$ cat src/rtl/axis_pkg.sv
// axis_pkg: shared stream sample types and the multiplier-arbiter issue tag
package axis_pkg;
  typedef struct packed {
    logic signed [15:0] re;
    logic signed [15:0] im;
  } sample_t_int;
  localparam int N_MAX = 8;
  localparam int ID_W = $clog2(N_MAX);
  typedef struct packed {
    logic            vld;
    logic [ID_W-1:0] id;
  } cmult_tag_t;
endpackage

$ cat src/rtl/cmult_res_fifo.sv
// cmult_res_fifo: synchronous result FIFO; overflow is excluded upstream by credits
module cmult_res_fifo
  import axis_pkg::*;
#(
  parameter int DEPTH = 16
) (
  input  logic        clk,
  input  logic        rst,
  input  logic        push,
  input  logic        pop,
  input  sample_t_int din,
  output logic        empty,
  output sample_t_int head
);
  localparam int AW = DEPTH > 1 ? $clog2(DEPTH) : 1;
  localparam int CW = $clog2(DEPTH + 1);
  sample_t_int mem [DEPTH];
  logic [AW-1:0] wp, rp;
  logic [CW-1:0] count;
  assign empty = count == '0;
  assign head  = mem[rp];
  always_ff @(posedge clk) begin
    if (push) mem[wp] <= din;
    if (rst) begin
      wp    <= '0;
      rp    <= '0;
      count <= '0;
    end else begin
      if (push) wp <= (int'(wp) == DEPTH - 1) ? '0 : wp + 1'b1;
      if (pop) rp <= (int'(rp) == DEPTH - 1) ? '0 : rp + 1'b1;
      count <= count + CW'(push) - CW'(pop);
    end
  end
  a_no_overflow: assert property (@(posedge clk) disable iff (rst) !(push && !pop && count == CW'(DEPTH)));
endmodule

$ cat src/rtl/cmult_arbiter.sv
// cmult_arbiter: round-robin sharing of one complex multiplier; define CMULT_ARB_STATS_EN for grant/stall counters
module cmult_arbiter
  import axis_pkg::*;
#(
  parameter int N_REQ      = 4,
  parameter int MULT_LAT   = 10,
  parameter int FIFO_DEPTH = 16
) (
  input  logic                    clk,
  input  logic                    rst,
  input  logic [N_REQ-1:0]        in_valid,
  output logic [N_REQ-1:0]        in_ready,
  input  sample_t_int [N_REQ-1:0] in_a,
  input  sample_t_int [N_REQ-1:0] in_b,
  output logic [N_REQ-1:0]        out_valid,
  input  logic [N_REQ-1:0]        out_ready,
  output sample_t_int [N_REQ-1:0] out_z,
  output sample_t_int             mult_a,
  output sample_t_int             mult_b,
  input  sample_t_int             mult_z,
  output logic                    busy
`ifdef CMULT_ARB_STATS_EN
  ,
  output logic [N_REQ-1:0][31:0]  grant_cnt,
  output logic [N_REQ-1:0][31:0]  stall_cnt
`endif
);
  localparam int CW = $clog2(FIFO_DEPTH + 1);
  localparam int PW = $clog2(N_REQ);
  // one stage for the mult_a/b register, one for the multiplier's input register, then its pipeline
  localparam int TD = MULT_LAT + 2;
  logic [CW-1:0] credit [N_REQ];
  logic [PW-1:0] ptr, gnt, idx;
  logic [N_REQ-1:0] elig, nz, empty, push, pop;
  logic hit;
  cmult_tag_t tag_q [TD];
  for (genvar i = 0; i < N_REQ; i++) begin : g_lane
    assign nz[i]   = credit[i] != '0;
    assign push[i] = tag_q[TD-1].vld && tag_q[TD-1].id == ID_W'(i);
    cmult_res_fifo #(.DEPTH(FIFO_DEPTH)) u_fifo (
      .clk  (clk),
      .rst  (rst),
      .push (push[i]),
      .pop  (pop[i]),
      .din  (mult_z),
      .empty(empty[i]),
      .head (out_z[i])
    );
  end
  assign elig      = rst ? '0 : in_valid & nz;
  assign out_valid = ~empty;
  assign pop       = out_valid & out_ready;
  assign in_ready  = hit ? N_REQ'(1) << gnt : '0;
  always_comb begin
    hit = 1'b0;
    gnt = '0;
    idx = '0;
    for (int k = 0; k < N_REQ; k++) begin
      idx = PW'((int'(ptr) + k) % N_REQ);
      if (!hit && elig[idx]) begin
        hit = 1'b1;
        gnt = idx;
      end
    end
  end
  always_comb begin
    busy = |out_valid;
    for (int k = 0; k < TD; k++) busy = busy | tag_q[k].vld;
  end
  always_ff @(posedge clk) begin
    if (rst) begin
      ptr    <= '0;
      mult_a <= '0;
      mult_b <= '0;
      for (int i = 0; i < N_REQ; i++) credit[i] <= CW'(FIFO_DEPTH);
      for (int k = 0; k < TD; k++) tag_q[k] <= '0;
    end else begin
      if (hit) begin
        ptr    <= (int'(gnt) == N_REQ - 1) ? '0 : gnt + 1'b1;
        mult_a <= in_a[gnt];
        mult_b <= in_b[gnt];
      end
      tag_q[0] <= '{vld: hit, id: ID_W'(gnt)};
      for (int k = 1; k < TD; k++) tag_q[k] <= tag_q[k-1];
      for (int i = 0; i < N_REQ; i++) credit[i] <= credit[i] - CW'(in_ready[i]) + CW'(pop[i]);
    end
  end
`ifdef CMULT_ARB_STATS_EN
  always_ff @(posedge clk) begin
    for (int i = 0; i < N_REQ; i++) begin
      grant_cnt[i] <= rst ? '0 : grant_cnt[i] + 32'(in_ready[i]);
      stall_cnt[i] <= rst ? '0 : stall_cnt[i] + 32'(in_valid[i] && !in_ready[i]);
    end
  end
`endif
endmodule
$ cat config.mk
export PLATFORM = ihp-sg13g2
export DESIGN_NAME = cmult_arbiter
export DESIGN_NICKNAME = d
export VERILOG_FILES = /design/src/rtl/axis_pkg.sv /design/src/rtl/cmult_res_fifo.sv /design/src/rtl/cmult_arbiter.sv
export SDC_FILE = /design/constraint.sdc
export NUM_CORES = 2
export LEC_CHECK = 0
export BUFFER_PORTS_ARGS = -buffer_cell sg13g2_buf_2
export CORE_MARGIN = 24
export CORE_UTILIZATION = 55
export DETAILED_ROUTE_END_ITERATION = 6
export GPL_TIMING_DRIVEN = 1
export PLACE_DENSITY_LB_ADDON = 0.1
export SETUP_SLACK_MARGIN = 0.2
export SLEW_MARGIN = 20
export SYNTH_ARGS = -nofsm -noshare
export SYNTH_HDL_FRONTEND = slang
export SYNTH_SLANG_ARGS = --single-unit
$ cat constraint.sdc
create_clock -name clk -period 1.6 [get_ports clk]
set_clock_uncertainty 0.05 [all_clocks]
set_input_delay 0.24 -clock clk [delete_from_list [all_inputs] [get_ports clk]]
set_output_delay 0.24 -clock clk [all_outputs]
set_load 0.05 [all_outputs]
==> flow_summary.json <==
{
  "status": "complete, but fails checks",
  "violations": "fanout limit, setup timing",
  "drv_slew": 0,
  "drt_first_pass_iters": 5,
  "grt_antenna_before_repair": 8,
  "vias_per_cell": 5.97,
  "drv_cap": 0,
  "cts.reportedPaths.clkPinSlew_ns": 0.03,
  "std_cell_rows": 154,
  "worstPathRequired_ns": 1.87,
  "power_density_nw_per_um2": 594,
  "clk_latency_ns": 0.45,
  "grt_pass1_vias": 70400,
  "die_w_um": 633,
  "ys.flop_type": "dfrbpq_1",
  "tap_cells": 0,
  "cts_num_sinks": 2238,
  "grt.total_usage": 0.120,
  "syn_inst": 6653,
  "slew_headroom": 0.870,
  "reg2reg_to": "mult_a[18]$_SDFFE_PP0P_",
  "setup_viol": 455,
  "wl_per_cell_um": 35.5,
  "timing.rr.start": "credit[1][0]$_SDFF_PP0_",
  "io_pins": 499,
  "rsz0062_at_grt": "true",
  "drv_fanout": 1,
  "cp-start-kind": "flop",
  "drcViolationCount": 0,
  "post-route-period-util": 1.36,
  "antenna_left": 0,
  "reg2reg_depth": 18,
  "netlist.area_leader.share": 0.582,
  "hp-start": "mult_z[0]",
  "drt_iter0_markers": 3186,
  "synth_top_area_cell": "dfrbpq_1",
  "io_buffers": 498,
  "peakVddDrop_mv": 20.5,
  "dpl_worst_slack_ns": -0.273,
  "drive_gt1_frac": 0.177,
  "vias": 64700,
  "die-area_um2": 401000,
  "critPathKind": "reg2reg",
  "fp.dieH_um": 633,
  "yosys-top-cells-count": "2238 x dfrbpq_1, 2150 x mux2_1, 640 x mux4_1, 481 x buf_1, 185 x buf_2",
  "areaGrowthSynthToFinish_pct": 34.5,
  "grt_pass1_wl_mm": 561,
  "cts_tree": "built",
  "grt_start_max_net_pins": 17,
  "hp-class": "in2reg",
  "start_util": 0.553,
  "final_nets": 11100,
  "cts-root-buf": "buf_16",
  "worst-r2r-setup-slack_ns": -0.58,
  "fin_crit_ns": 2.18,
  "dp_hpwl_mm": 280,
  "cp_max_fo": 8,
  "endpoint_kind": "flop",
  "arrival_ns": 2.45,
  "cts_max_level": 6,
  "ys_ff_latch": 2238,
  "core-area_um2": 341000,
  "syn_area_um2": 188000,
  "place_congestion": 0.498,
  "seq_area_frac_synth": 0.582,
  "postLayoutCoreUtil": 0.744,
  "fmaxAchievable_mhz": 458,
  "syn_area_per_cell_um2": 28.3,
  "setup_ws_ns": -0.582,
  "clockBufferDepth": 4,
  "grt_overflow": 0,
  "synth.area.top_cells": "dfrbpq_1 58%, mux2_1 21%, mux4_1 13%",
  "p_leak_uw": 8.00,
  "crit_path_start": "credit[1][0]$_SDFF_PP0_",
  "worstMarginPinSlew_ns": 0.325,
  "hold_viol": 0,
  "routed_wl_mm": 385,
  "cts-buffers-inserted": 361,
  "yosys_warnings": 1,
  "cp-endpoint": "mult_a[18]$_SDFFE_PP0P_",
  "synth_most_common_cell": "dfrbpq_1",
  "synth_cell_types": 41
}
==> final cells by class <==
cell class                      count  area (µm²)
Clock buffer                      401       18200
Clock inverter                      1        7.26
Multi-Input combinational cell   3557       71100
Tie cell                         2238       16200
Fill cell                       12200       87100
Timing Repair Buffer             2369       38100
Sequential cell                  2238      110000
Antenna cell                        3        16.3
Inverter                           31         200
==> power by group <==
group / internal, µW / switching, µW / total (µW)
clock: 36400 / 17600 / 54000
sequential: 77000 / 625 / 77600
combinational: 10900 / 8100 / 19000
==> cell families (layout without fill, tap and decap cells) <==
kind of cell    Yosys count  in the layout  synth area share
buf+inv                 857           2802            0.0427
compound gates          270            270            0.0140
mux                    2790           2790             0.336
other cells               1           2241         0.0000385
xor+xnor                 63             63           0.00485
simple gates            434            434            0.0201
flops                  2238           2238             0.582
==> routing by layer <==
layer / part of all wire / GRT usage / wire length (µm)
Metal5: 0.00012 / 0 / 47
Metal4: 0.037 / 0.0101 / 14300
Metal2: 0.56 / 0.302 / 215000
Metal3: 0.40 / 0.178 / 156000
==> sequential cells by signal, summed over array words and instances, names as in the netlist, named ones only <==
register             flops
credit                  20
g_lane.u_fifo.count     20
g_lane.u_fifo.mem     2048
g_lane.u_fifo.rp        16
g_lane.u_fifo.wp        16
mult_a                  32
mult_b                  32
ptr                      2
tag_q                   36
==> cells in the final DEF (no fill, tap or decap), types with 11 or more instances in the layout <==
cell,synthesis,final
a21oi_1,120,90
o21ai_1,67,67
nor3_2,4,12
nor2b_1,46,45
nor2_2,1,14
nand3_1,18,18
a22oi_1,72,72
buf_4,124,129
buf_1,481,678
buf_2,185,578
dfrbpq_1,2238,2223
a21oi_2,3,33
nand4_1,19,19
dlygate4sd3_1,0,287
inv_1,27,24
nand2_2,4,15
buf_8,34,471
dfrbpq_2,0,15
xnor2_1,37,37
xor2_1,26,26
buf_16,2,627
nor2_1,120,107
mux2_1,2150,2150
mux4_1,640,640
and2_1,67,62
tiehi,1,2238
nor3_1,26,18
nand2_1,75,64
or2_1,11,11
nor4_1,17,13
==> repair_timing <==
action,4_1_cts,5_1_grt
setup buffers,155,127
endpoints found under the setup margin,2124,2265
pin swaps,25,32
hold endpoints to repair,184,0
resized for setup,581,302
cloned,0,0
hold buffers,287,0
==> worst min path at each step <==
stage                                            to  slack [ns]  cells after the start
2_1_floorplan               tag_q[0][12]$_SDFF_PP0_        0.20                      1
3_3_place_gp                tag_q[1][12]$_SDFF_PP0_        0.20                      1
3_5_place_dp                 tag_q[1][1]$_SDFF_PP0_        0.20                      1
4_1_cts                     credit[1][3]$_SDFF_PP0_       0.002                      4
5_1_grt        g_lane[3].u_fifo.mem[5][0]$_DFFE_PP_       0.001                      2
6_report       g_lane[3].u_fifo.mem[5][0]$_DFFE_PP_        0.09                      2
==> per-stage QoR <==
step / TNS, ns / total power [µW] / cell area (µm²) / instances / hold slack, ns
after floorplan: -0.568 / 89500 / 206000 / 8890 / 0.196
after global placement: -9.48 / 94000 / 219000 / 9856 / 0.199
after detailed placement: -25.42 / 94200 / 219000 / 9864 / 0.199
after CTS: -90.55 / 150000 / 249000 / 10700 / 0.00160
after global routing: -169.97 / 154000 / 253000 / 10800 / 0.00125
final: -85.61 / 151000 / 253000 / 10800 / 0.0950
==> worst max-delay path, cell delays in order (launching register included) <==
cell and delay [ns]:
dfrbpq_1 0.18, or4_1 0.21, o21ai_1 0.11, buf_2 0.12, buf_2 0.09, buf_8 0.07, nand4_1 0.14, buf_2 0.13
buf_1 0.09, buf_1 0.07, buf_1 0.06, buf_1 0.06, buf_1 0.06, buf_2 0.09, buf_8 0.09, buf_8 0.08
buf_8 0.08, o21ai_1 0.20, a21oi_2 0.08
Power figures use the tool's default switching activity.
